<file path="src/rtl/axis_pkt_source.sv">
// rtl/axis_pkt_source.sv - 8-bit AXI-Stream style burst packet source (optional checksum beat: AXIS_PKT_CSUM_EN)
module axis_pkt_source #(
    parameter int GAP_CYCLES = 2,
    parameter int CNT_W      = 8
) (
    input  logic             clk,
    input  logic             rst,
    input  logic             start,
    input  logic [7:0]       pkt_len,
    input  logic [CNT_W-1:0] num_pkts,
    input  logic [7:0]       seed,
    output logic             busy,
    output logic             done,
    output logic [CNT_W-1:0] pkts_sent,
    output logic [7:0]       m_data,
    output logic             m_valid,
    input  logic             m_ready,
    output logic             m_last
);

`ifdef AXIS_PKT_CSUM_EN
    localparam bit CSUM_EN = 1'b1;
    typedef enum logic [1:0] {S_IDLE, S_SEND, S_GAP, S_CSUM} state_t;
`else
    localparam bit CSUM_EN = 1'b0;
    typedef enum logic [1:0] {S_IDLE, S_SEND, S_GAP} state_t;
`endif

    state_t state_q, state_d;

    logic [7:0]       data_q, data_d;
    logic             valid_q, valid_d;
    logic             last_q, last_d;
    logic             busy_q, busy_d;
    logic             done_q, done_d;
    logic [CNT_W-1:0] ps_q, ps_d;
    logic [CNT_W-1:0] num_q, num_d;
    logic [7:0]       len_q, len_d;
    logic [7:0]       beat_q, beat_d;
    logic [7:0]       pay_q, pay_d;
    logic [7:0]       csum_q, csum_d;
    logic [15:0]      gap_q, gap_d;

    logic xfer;
    logic start_ok;
    logic beat_last;
    logic pkt_end;
    logic last_pkt;
    logic gap_end;

    // The first beat of a packet carries last only for single-beat packets without a checksum beat.
    function automatic logic first_last(input logic [7:0] len);
        return !CSUM_EN && (len == 8'd1);
    endfunction

    assign xfer      = valid_q && m_ready;
    assign start_ok  = start && (pkt_len != 8'd0) && (num_pkts != '0);
    assign beat_last = (beat_q == len_q);
    assign last_pkt  = ((ps_q + CNT_W'(1)) == num_q);
    assign gap_end   = (gap_q == 16'(GAP_CYCLES - 1));

`ifdef AXIS_PKT_CSUM_EN
    assign pkt_end = (state_q == S_CSUM) && xfer;
`else
    assign pkt_end = (state_q == S_SEND) && xfer && beat_last;
`endif

    // State register.
    always_ff @(posedge clk) begin
        if (!rst) begin
            state_q <= S_IDLE;
        end else begin
            state_q <= state_d;
        end
    end

    // Next-state logic.
    always_comb begin
        state_d = state_q;
        case (state_q)
            S_IDLE: if (start_ok) state_d = S_SEND;
`ifdef AXIS_PKT_CSUM_EN
            S_SEND: if (xfer && beat_last) state_d = S_CSUM;
            S_CSUM: state_d = S_CSUM;
`else
            S_SEND: state_d = S_SEND;
`endif
            S_GAP:  if (gap_end) state_d = S_SEND;
            default: state_d = S_IDLE;
        endcase
        if (pkt_end) begin
            if (last_pkt) begin
                state_d = S_IDLE;
            end else if (GAP_CYCLES == 0) begin
                state_d = S_SEND;
            end else begin
                state_d = S_GAP;
            end
        end
    end

    // Next values of the registered outputs and the datapath counters.
    always_comb begin
        data_d  = data_q;
        valid_d = valid_q;
        last_d  = last_q;
        done_d  = 1'b0;
        ps_d    = ps_q;
        num_d   = num_q;
        len_d   = len_q;
        beat_d  = beat_q;
        pay_d   = pay_q;
        csum_d  = csum_q;
        gap_d   = gap_q;

        case (state_q)
            S_IDLE: begin
                if (start_ok) begin
                    len_d   = pkt_len;
                    num_d   = num_pkts;
                    ps_d    = '0;
                    data_d  = seed;
                    pay_d   = seed;
                    valid_d = 1'b1;
                    last_d  = first_last(pkt_len);
                    beat_d  = 8'd1;
                    csum_d  = 8'd0;
                end
            end
            S_SEND: begin
                if (xfer) begin
                    pay_d  = data_q + 8'd1;
                    csum_d = csum_q ^ data_q;
                    if (beat_last) begin
                        if (CSUM_EN) begin
                            data_d = csum_q ^ data_q;
                            last_d = 1'b1;
                        end
                    end else begin
                        data_d = data_q + 8'd1;
                        beat_d = beat_q + 8'd1;
                        last_d = !CSUM_EN && ((beat_q + 8'd1) == len_q);
                    end
                end
            end
            S_GAP: begin
                if (gap_end) begin
                    valid_d = 1'b1;
                    data_d  = pay_q;
                    beat_d  = 8'd1;
                    last_d  = first_last(len_q);
                end else begin
                    gap_d = gap_q + 16'd1;
                end
            end
            default: begin
            end
        endcase

        // Packet boundary: count it, then finish the burst, chain the next packet, or pause.
        if (pkt_end) begin
            ps_d   = ps_q + CNT_W'(1);
            csum_d = 8'd0;
            beat_d = 8'd1;
            if (last_pkt) begin
                valid_d = 1'b0;
                last_d  = 1'b0;
                done_d  = 1'b1;
            end else if (GAP_CYCLES == 0) begin
                valid_d = 1'b1;
                data_d  = pay_d;
                last_d  = first_last(len_q);
            end else begin
                valid_d = 1'b0;
                last_d  = 1'b0;
                gap_d   = 16'd0;
            end
        end

        busy_d = (state_d != S_IDLE);
    end

    // Output and datapath registers; reset clears everything and aborts any packet in flight.
    always_ff @(posedge clk) begin
        if (!rst) begin
            data_q  <= 8'd0;
            valid_q <= 1'b0;
            last_q  <= 1'b0;
            busy_q  <= 1'b0;
            done_q  <= 1'b0;
            ps_q    <= '0;
            num_q   <= '0;
            len_q   <= 8'd0;
            beat_q  <= 8'd0;
            pay_q   <= 8'd0;
            csum_q  <= 8'd0;
            gap_q   <= 16'd0;
        end else begin
            data_q  <= data_d;
            valid_q <= valid_d;
            last_q  <= last_d;
            busy_q  <= busy_d;
            done_q  <= done_d;
            ps_q    <= ps_d;
            num_q   <= num_d;
            len_q   <= len_d;
            beat_q  <= beat_d;
            pay_q   <= pay_d;
            csum_q  <= csum_d;
            gap_q   <= gap_d;
        end
    end

    assign m_data    = data_q;
    assign m_valid   = valid_q;
    assign m_last    = last_q;
    assign busy      = busy_q;
    assign done      = done_q;
    assign pkts_sent = ps_q;

endmodule

</file>
<file path="config.mk">
export PLATFORM = ihp-sg13g2
export DESIGN_NAME = axis_pkt_source
export DESIGN_NICKNAME = d
export VERILOG_FILES = /design/src/rtl/axis_pkt_source.sv
export SDC_FILE = /design/constraint.sdc
export NUM_CORES = 1
export LEC_CHECK = 0
export BUFFER_PORTS_ARGS = -buffer_cell sg13g2_buf_2
export CAP_MARGIN = 10
export CORE_ASPECT_RATIO = 1.1
export CORE_MARGIN = 20
export CORE_UTILIZATION = 60
export CTS_CLUSTER_DIAMETER = 200
export DETAILED_ROUTE_END_ITERATION = 6
export MAX_ROUTING_LAYER = Metal4
export PLACE_DENSITY = 0.83
export SLEW_MARGIN = 0
export SYNTH_ARGS = -nofsm -noshare
export SYNTH_HDL_FRONTEND = slang
export SYNTH_SLANG_ARGS = --single-unit
</file>
<file path="constraint.sdc">
create_clock -name clk -period 1.8 [get_ports clk]
set_clock_uncertainty 0.05 [all_clocks]
set_input_delay 0.09 -clock clk [delete_from_list [all_inputs] [get_ports clk]]
set_output_delay 0.09 -clock clk [all_outputs]
set_load 0.005 [all_outputs]
</file>
==> results of run 1 <==
## critical path: stages
cell and delay [ps]:
dlygate4sd3_1 370, buf_2 80, nor4_1 200, nand3_1 220
and4_1 160, a221oi_1 80, nand2b_1 210, buf_1 180
a21oi_1 60, a221oi_1 160
## per-layer routing
| metal | global-route usage (%) | part of all wire, % | wire (microns) | up-vias |
|---|---|---|---|---|
| Metal5 | - | 0 | 0 | - |
| Metal4 | 0.4595 | 6.6 | 958 | 0 |
| Metal3 | 12.00 | 39 | 5732 | 149 |
| Metal2 | 23.49 | 54 | 7896 | 1738 |
| Metal1 | - | - | - | 2055 |
## cell families (layout without fill, tap and decap cells)
family	after synthesis	in the layout	share of synthesized area [%]
AO/OA/AOI/OAI	100	100	12.50
XOR/XNOR	39	39	7.275
buffers and inverters	65	155	7.601
flip-flops	70	70	44.07
multiplexers	5	5	1.166
other	1	70	0.09326
AND/OR/NAND/NOR	239	239	27.30
## layout make-up
| cell class | count | area, sq um |
|---|---|---|
| Clock buffer | 17 | 391.9 |
| Fill cell | 533 | 2876 |
| Inverter | 17 | 92.53 |
| Sequential cell | 70 | 3429 |
| Tie cell | 70 | 508.0 |
| Multi-Input combinational cell | 383 | 3776 |
| Clock inverter | 10 | 54.43 |
| Timing Repair Buffer | 111 | 1119 |
## repair_timing
action                                  in CTS  in global routing
hold endpoints to repair                    28                  0
hold buffers                                25                  0
endpoints found under the setup margin       0                 16
resized for setup                            0                  2
setup buffers                                0                  4
## state kept, by name, indices dropped and copies added (netlist names), 2 cells and up
name       flops
gap_q         16
beat_q         8
state_q        2
len_q          8
m_data         8
pay_q          8
num_q          8
pkts_sent      8
## power groups by stage
| stage | combinational (mW) | sequential, mW | clock, mW |
|---|---|---|---|
| 6_report | 0.339 | 2.22 | 1.12 |
| 4_1_cts | 0.330 | 2.22 | 1.15 |
| 5_1_grt | 0.377 | 2.23 | 1.21 |
| 2_1_floorplan | 0.225 | 2.23 | 0 |
| 3_5_place_dp | 0.294 | 2.24 | 0 |
| 3_3_place_gp | 0.287 | 2.24 | 0 |
## final timing paths
check / startpoint / endpoint / slack [ps] / cells after the start
worst max register to register: gap_q[0]$_SDFF_PN0_ / beat_q[2]$_SDFFE_PP0P_ / 150 / 8
worst min register to register: pay_q[6]$_SDFFE_PN0P_ / pay_q[6]$_SDFFE_PN0P_ / 250 / 2
worst min-delay path: start / busy$_SDFF_PN0_ / 60 / 4
worst max-delay path: pkt_len[5] / m_data[7]$_SDFFE_PN0P_ / 130 / 10
## placed cells by master, fill, tap and decap left out
cell and count:
a21oi_1 58, a221oi_1 11, a22oi_1 3, and2_1 22
and3_1 5, and4_1 4, and4_2 1, buf_1 38
buf_2 48, buf_4 1, buf_8 16, dfrbpq_1 70
dlygate4sd3_1 25, inv_1 27, mux2_1 5, nand2_1 58
nand2b_1 8, nand3_1 14, nand3b_1 4, nand4_1 14
nor2_1 42, nor2_2 1, nor2b_1 23, nor2b_2 1
nor3_1 21, nor3_2 1, nor4_1 10, nor4_2 2
o21ai_1 28, or2_1 5, or4_1 3, tiehi 70
xnor2_1 18, xor2_1 21
## stage by stage
stage	instances	worst slack (ps)	hold slack, ps	util (%)	instance area (sq um)
6_report	678	132.5	64.80	76.52	9371
5_1_grt	678	-15.82	57.97	76.52	9371
3_3_place_gp	622	180.8	218.9	69.11	8464
3_5_place_dp	622	164.6	225.4	69.11	8464
2_1_floorplan	588	343.1	145.8	-	8283
4_1_cts	674	112.8	45.20	76.09	9319
## synth_stat cells, types with 5 or more instances
| library cell | number |
|---|---|
| xnor2_1 | 18 |
| nor2b_1 | 23 |
| buf_2 | 12 |
| dfrbpq_1 | 70 |
| xor2_1 | 21 |
| and2_1 | 22 |
| buf_1 | 22 |
| a21oi_1 | 58 |
| nand2_1 | 58 |
| buf_4 | 11 |
| inv_1 | 17 |
| or2_1 | 5 |
| mux2_1 | 5 |
| nand3_1 | 14 |
| nor4_1 | 12 |
| nor3_1 | 21 |
| o21ai_1 | 28 |
| nand4_1 | 14 |
| and3_1 | 5 |
| a221oi_1 | 11 |
| nor2_1 | 42 |
| nand2b_1 | 8 |
==> flow_summary.yaml, run 1 <==
run_status:
  outcome: "finished, violations left"
  violations: "max-fanout violations"
global_route:
  grt_pass1_wl_microns: 23770
  grt_max_degree: 17
  antenna_found_initial: 0
  grt_usage_pct: 11.99
  grt_pass1_vias: 3900
  overflow: 0
clock_tree:
  clkSinkCount: 70
  clkTransAtPathRegs_ps: 30
  cts_buffer_depth: 2
  cts_buffers: 17
  clock-root-buffer: "buf_4"
  clock_latency_ps: 340
  h-tree-depth: 4
  cts_tree: "built"
placement:
  port_buffers: 47
  gp_congestion: 0.6163
  post-dp-hpwl_microns: 10760
layout:
  final_layout_size_suffix_gt1_share_pct: 10.47
  diodes: 0
  area_growth_pct: 20.42
  final_nets: 698
critical_path:
  crit_arrival_ps: 1800
  worstPathRequired_ps: 1940
  critical_path.max_fanout: 8
  critical_path_class: "in2reg"
  cp-start-kind: "input port"
  cp-end-kind: "register"
die:
  n_tap_cell: 0
  die_h_microns: 159.4
  io_pins: 48
  num_rows: 30
  die_x_microns: 148.6
  start_util_pct: 63.54
  die_area_sq_um: 23690
  core_area_sq_um: 12250
pwr:
  powerDensity_nw_per_um2: 393.1
  seq_power_share_pct: 60.4
  switching_share_pct: 17.88
  p_switching_uw: 658.9
  leakage_nw: 236.6
  totalPowerFinal_mw: 3.684
  clockPowerShare_pct: 30.4
  combPwrFrac_pct: 9.2
  internal_power_mw: 3.025
  vdd_drop_max_mv: 4.418
timing:
  tightest_slew_ps: 345.6
  drv_slew: 0
  period_share_pct: 92.64
  fin_crit_ps: 1667
  final.setup.tns_ps: 0
  max_freq_ghz: 0.5997
  drv_fanout: 1
  hold_viol: 0
  slew_headroom_pct: 86.22
  setup_viol_count_final: 0
detailed_routing:
  drt-initial-drc-count: 331
  viasPerCell: 5.814
  ant_nets: 0
  wl_microns: 14590
  wl_per_cell_microns: 21.52
  drc_errors: 0
  vias: 3942
  first_pass_iters: 4
job:
  cap_violations: 0
synth:
  yosysTopAreaCell: "dfrbpq_1"
  yosysUniqueCellTypes: 32
  syn_area_sq_um: 7782
  synth-seq-cells: 70
  ys.flop_type: "dfrbpq_1"
  synth.area.top_cells: "dfrbpq_1 (44%), a21oi_1 (6.8%), nand2_1 (5.4%), nor2_1 (3.9%), xor2_1 (3.9%)"
  syn_avg_cell_area_sq_um: 14.99
  yosysWarnings: 1
  synth_cells: 519
  netlist.area_leader.share_pct: 44.07
  ys_seq_area_share_pct: 44.07
min_path:
  hp-class: "in2reg"
Note: power is estimated with default switching activity, not from simulation.
==> run 2: changes to the inputs <==
CORE_UTILIZATION = 48   (was 60)
PLACE_DENSITY = 0.68   (was 0.83)
==> flow_summary.yaml, run 2 (synthesis results as in run 1) <==
clock_tree:
  clkSinkCount: 70
  cts_buffer_depth: 2
  cts_tree: "built"
  cts_buffers: 17
  clock_latency_ps: 330
  clock-root-buffer: "buf_4"
  clkTransAtPathRegs_ps: 30
  h-tree-depth: 4
die:
  die_x_microns: 161.4
  num_rows: 34
  n_tap_cell: 0
  die_h_microns: 173.5
  io_pins: 48
  core_area_sq_um: 15550
  start_util_pct: 50.06
  die_area_sq_um: 28010
detailed_routing:
  dr_wl_metal4_microns: 653
  routed-wl-metal3_microns: 5804
  drc_errors: 0
  ant_nets: 0
  first_pass_iters: 4
  vias: 3824
  wl_per_cell_microns: 21.43
  viasPerCell: 5.607
  wl_microns: 14620
  drt-initial-drc-count: 207
  wl_metal2_microns: 8157
layout:
  final_util_pct: 60.52
  final_cell_mix: "dfrbpq_1 (70), tiehi (70), nand2_1 (58), a21oi_1 (58), buf_2 (48)"
  nFillCells: 863
  regMostFlops: "gap_q"
  fin_area_sq_um: 9408
  largest_reg_flops: 16
  diodes: 0
  final_layout_size_suffix_gt1_share_pct: 10.56
  area_growth_pct: 20.89
  final_nets: 702
placement:
  post-dp-hpwl_microns: 11100
  place_area_sq_um: 8515
  gp_congestion: 0.5966
  port_buffers: 47
job:
  cap_violations: 0
timing:
  period_share_pct: 92.07
  setup_viol_count_final: 0
  drv_slew: 0
  hold_slack_ps: 94.69
  fin_crit_ps: 1657
  max_freq_ghz: 0.6034
  hold_viol: 0
  slew_headroom_pct: 85.18
  final.setup.tns_ps: 0
  tightest_slew_ps: 371.5
  drv_fanout: 1
run_status:
  violations: "max-fanout violations"
  outcome: "finished, violations left"
global_route:
  overflow: 0
  grt_usage_pct: 9.968
  grt_pass1_wl_microns: 23750
  grt_pass1_vias: 3801
  grt_max_degree: 17
  antenna_found_initial: 0
critical_path:
  crit_arrival_ps: 1810
  cp-start-kind: "register"
  critical_path.max_fanout: 7
  cp-end-kind: "register"
  worstPathRequired_ps: 1950
  critical_path_class: "reg2reg"
pwr:
  vdd_drop_max_mv: 7.036
  leakage_nw: 424.0
  powerDensity_nw_per_um2: 391.4
min_path:
  hp-class: "in2reg"
[run 2: cell count changes in the layout (fill, tap and decap cells not counted), sizes merged]
cell,before,now
buf,103,107
[run 2: cell type report]
type / instances / area [sq um] / area share, %
clock buffers: 17 / 391.9 / 4.166
clock inverters: 10 / 54.43 / 0.5786
repair buffers: 115 / 1156 / 12.29
inverters: 17 / 92.53 / 0.9836
tie cells: 70 / 508.0 / 5.400
flip-flops and latches: 70 / 3429 / 36.45
multi-input cells: 383 / 3776 / 40.14
[run 2: routing by layer]
layer   part of all wire [%]  track usage, %
Metal2                    56           19.46
Metal3                    40           10.34
Metal4                   4.5               0
Metal5                     0               -
[run 2: final timing paths]
kind	slack, ps	endpoint	startpoint	depth (start not counted)
hold / removal	90	beat_q[0]$_SDFFE_PN0P_	m_ready	4
setup / recovery	140	gap_q[1]$_SDFF_PN0_	pkts_sent[2]$_SDFFE_PN0P_	9
setup reg to reg	140	gap_q[1]$_SDFF_PN0_	pkts_sent[2]$_SDFFE_PN0P_	9
hold reg to reg	250	pay_q[5]$_SDFFE_PN0P_	pay_q[5]$_SDFFE_PN0P_	2
[run 2: repair_timing]
| item | CTS | global route |
|---|---|---|
| hold buffers | 25 | 0 |
| endpoints found under the hold margin | 28 | 0 |
| setup buffers | 0 | 1 |
| gates resized for setup | 0 | 3 |
| setup endpoints to repair | 0 | 18 |
[run 2: power by group]
part / internal [mW] / switching [mW] / total [mW]
Combinational: 0.157 / 0.182 / 0.339
Sequential: 2.18 / 0.0400 / 2.22
Clock: 0.685 / 0.435 / 1.12
[run 2: per-stage QoR]
| step | setup slack, ps | std cells | power, mW |
|---|---|---|---|
| final | 142.7 | 682 | 3.683 |
| after global routing | -4.980 | 682 | 3.821 |
| after CTS | 94.12 | 681 | 3.712 |
| after detailed placement | 131.8 | 629 | 2.544 |
| after global placement | 164.2 | 629 | 2.538 |
| after floorplan | 343.1 | 588 | 2.452 |
[run 2: critical path, cell delays in order (launching register included)]
cell	delay, ps
dfrbpq_1	260
nand3_1	120
buf_4	110
nor2_2	80
nand4_1	140
a221oi_1	230
or2_1	150
and2_1	120
buf_1	140
nor2b_1	130
==> run 3: changes to the inputs <==
ABC_AREA = 1   (was default)
PLACE_DENSITY = 0.69   (was 0.68)
==> flow_summary.yaml, run 3 <==
synth:
  yosysWarnings: 1
  synthTopCellsByCount: "nand2_1 (71), a21oi_1 (70), dfrbpq_1 (70)"
  synth_compound_area_share_pct: 15.05
  syn_area_sq_um: 7330
  ys_seq_area_share_pct: 46.78
  synth-xor-area-share_pct: 5.545
  synth_simple_gate_area_share_pct: 25.35
  synth_comb_area_leader: "simple AND/OR/NAND/NOR gates"
  ys.flop_type: "dfrbpq_1"
  netlist.area_leader.share_pct: 46.78
  synth_cells: 522
  yosysTopAreaCell: "dfrbpq_1"
  synth.area.top_cells: "dfrbpq_1 (47%), a21oi_1 (8.7%), nand2_1 (7.0%), nor2_1 (6.0%), o21ai_1 (4.6%)"
  yosysUniqueCellTypes: 31
  yosys.cell_count.top_type: "nand2_1"
  muxShareOfSynthArea_pct: 0
  synth-seq-cells: 70
  syn_avg_cell_area_sq_um: 14.04
global_route:
  grt_usage_pct: 10.69
  overflow: 0
  antenna_found_initial: 0
  grt_max_degree: 17
  grt_pass1_vias: 3891
  grt_pass1_wl_microns: 23670
critical_path:
  cp-end-kind: "register"
  r2r_setup_slack_ps: 120
  cp-start-kind: "register"
  critical_path_class: "reg2reg"
  critical_path.max_fanout: 4
  worstPathRequired_ps: 1970
  timing.rr.end: "gap_q[15]$_SDFF_PN0_"
  worst_r2r_path_depth: 11
  r2r-start: "state_q[0]$_SDFF_PN0_"
  crit_arrival_ps: 1850
min_path:
  worstHoldStart: "m_ready"
  hp-class: "in2reg"
  min_delay_worst_endpoint: "done$_SDFF_PN0_"
  worstHoldPathCells: 5
placement:
  place_area_sq_um: 8357
  dp.cells: 652
  post-dp-hpwl_microns: 11050
  port_buffers: 47
  gp_congestion: 0.5917
pwr:
  p_switching_uw: 683.3
  internal_power_mw: 3.027
  leakage_nw: 378.7
  switching_share_pct: 18.41
  vdd_drop_max_mv: 4.497
  combPwrFrac_pct: 9.3
  powerDensity_nw_per_um2: 398.2
  seq_power_share_pct: 60.2
  clockPowerShare_pct: 30.5
clock_tree:
  clkSinkCount: 70
  clock-root-buffer: "buf_4"
  h-tree-depth: 4
  cts_tree: "built"
  cts_buffer_depth: 2
  clkTransAtPathRegs_ps: 30
  cts_buffers: 17
  clock_latency_ps: 330
detailed_routing:
  ant_nets: 0
  wl_microns: 14490
  drt-initial-drc-count: 205
  drc_errors: 0
  wl_per_cell_microns: 20.44
  vias: 3926
  first_pass_iters: 4
  viasPerCell: 5.537
timing:
  slew_headroom_pct: 88.86
  setup_viol_count_final: 0
  hold_viol: 0
  rsz0062_at_grt: "false"
  final.setup.tns_ps: 0
  max_freq_ghz: 0.5953
  fin_crit_ps: 1680
  drv_fanout: 1
  drv_slew: 0
  tightest_slew_ps: 279.3
  period_share_pct: 93.33
die:
  io_pins: 48
  n_tap_cell: 0
  die_h_microns: 169.6
  start_util_pct: 49.97
  num_rows: 33
  core_area_sq_um: 14670
  die_x_microns: 157.8
  die_area_sq_um: 26770
layout:
  final_nets: 729
  diodes: 0
  final_layout_size_suffix_gt1_share_pct: 13.26
  nFillCells: 788
  multi_input_area_sq_um: 3413
  largest_reg_flops: 16
  area_growth_pct: 27.13
  final_cell_mix: "nand2_1 (71), inv_1 (71), tiehi (70), a21oi_1 (69), dfrbpq_1 (68)"
  fin_area_sq_um: 9319
  stdcell_count: 709
  seq_area_sq_um: 3433
  regMostFlops: "gap_q"
job:
  cap_violations: 0
run_status:
  violations: "max-fanout violations"
  outcome: "finished, violations left"
==> run 3: kinds of logic after synthesis <==
family	count (synthesis)
xor gates and xnor gates	28
DFF	70
other	1
and+or+nand+nor	221
buffers and inverters	85
AOI/OAI and AO/OA	117
==> run 3: metrics by stage <==
step	total power, mW	hold WS, ps	util (%)	worst slack (ps)
floorplan	2.440	151.5	-	287.3
global placement	2.547	223.6	56.97	147.9
detailed placement	2.555	228.4	56.97	42.38
CTS	3.733	107.5	62.80	1.775
global route	3.867	104.6	63.53	0.1537
finish	3.710	107.7	63.53	120.1
==> run 3: worst max-delay path, stage by stage (launching register included) <==
cell      delay (ps)
dfrbpq_1         230
inv_4             40
nand3_1          130
nor3_2           110
nand4_1          200
nor3_2           190
nand4_1          150
buf_2            120
nor3_2           140
nand2_2           90
nand2_2           40
nor2b_2           90
==> run 3: cell type report <==
class	count	area share (%)
Multi-Input combinational cell	366	36.62
Tie cell	70	5.452
Clock inverter	10	0.5841
Clock buffer	17	4.206
Sequential cell	70	36.84
Inverter	66	4.069
Timing Repair Buffer	110	12.23
==> run 3: worst max path at each step <==
stage | startpoint | endpoint | depth (start not counted)
after global routing | beat_q[1]$_SDFFE_PP0P_ | m_last$_SDFFE_PP0P_ | 10
after CTS | pkts_sent[1]$_SDFFE_PN0P_ | gap_q[11]$_SDFF_PN0_ | 12
final | state_q[0]$_SDFF_PN0_ | gap_q[15]$_SDFF_PN0_ | 11
after floorplan | pkts_sent[0]$_SDFFE_PN0P_ | gap_q[11]$_SDFF_PN0_ | 13
after detailed placement | pkts_sent[1]$_SDFFE_PN0P_ | gap_q[11]$_SDFF_PN0_ | 13
after global placement | pkts_sent[1]$_SDFFE_PN0P_ | gap_q[11]$_SDFF_PN0_ | 13
==> run 3: repair_timing <==
item,4_1_cts,5_1_grt
resized for setup,0,13
hold buffers,25,0
setup endpoints to repair,0,23
setup buffers,0,5
hold endpoints to repair,27,0
==> run 3: power by group through the flow <==
stage / Combinational [mW] / Clock (mW) / Sequential (mW)
after floorplan: 0.198 / 0 / 2.24
after global placement: 0.295 / 0 / 2.25
after detailed placement: 0.301 / 0 / 2.25
after CTS: 0.335 / 1.17 / 2.23
after global routing: 0.387 / 1.24 / 2.24
final: 0.345 / 1.13 / 2.23
==> run 3: per-layer routing <==
| layer | up-vias | wire length [microns] | GRT usage (%) | share of wire, % |
|---|---|---|---|---|
| Metal1 | 2083 | - | - | - |
| Metal2 | 1722 | 8182 | 21.32 | 56 |
| Metal3 | 121 | 5591 | 10.74 | 39 |
| Metal4 | 0 | 717 | 0 | 4.9 |
| Metal5 | - | 0 | - | 0 |
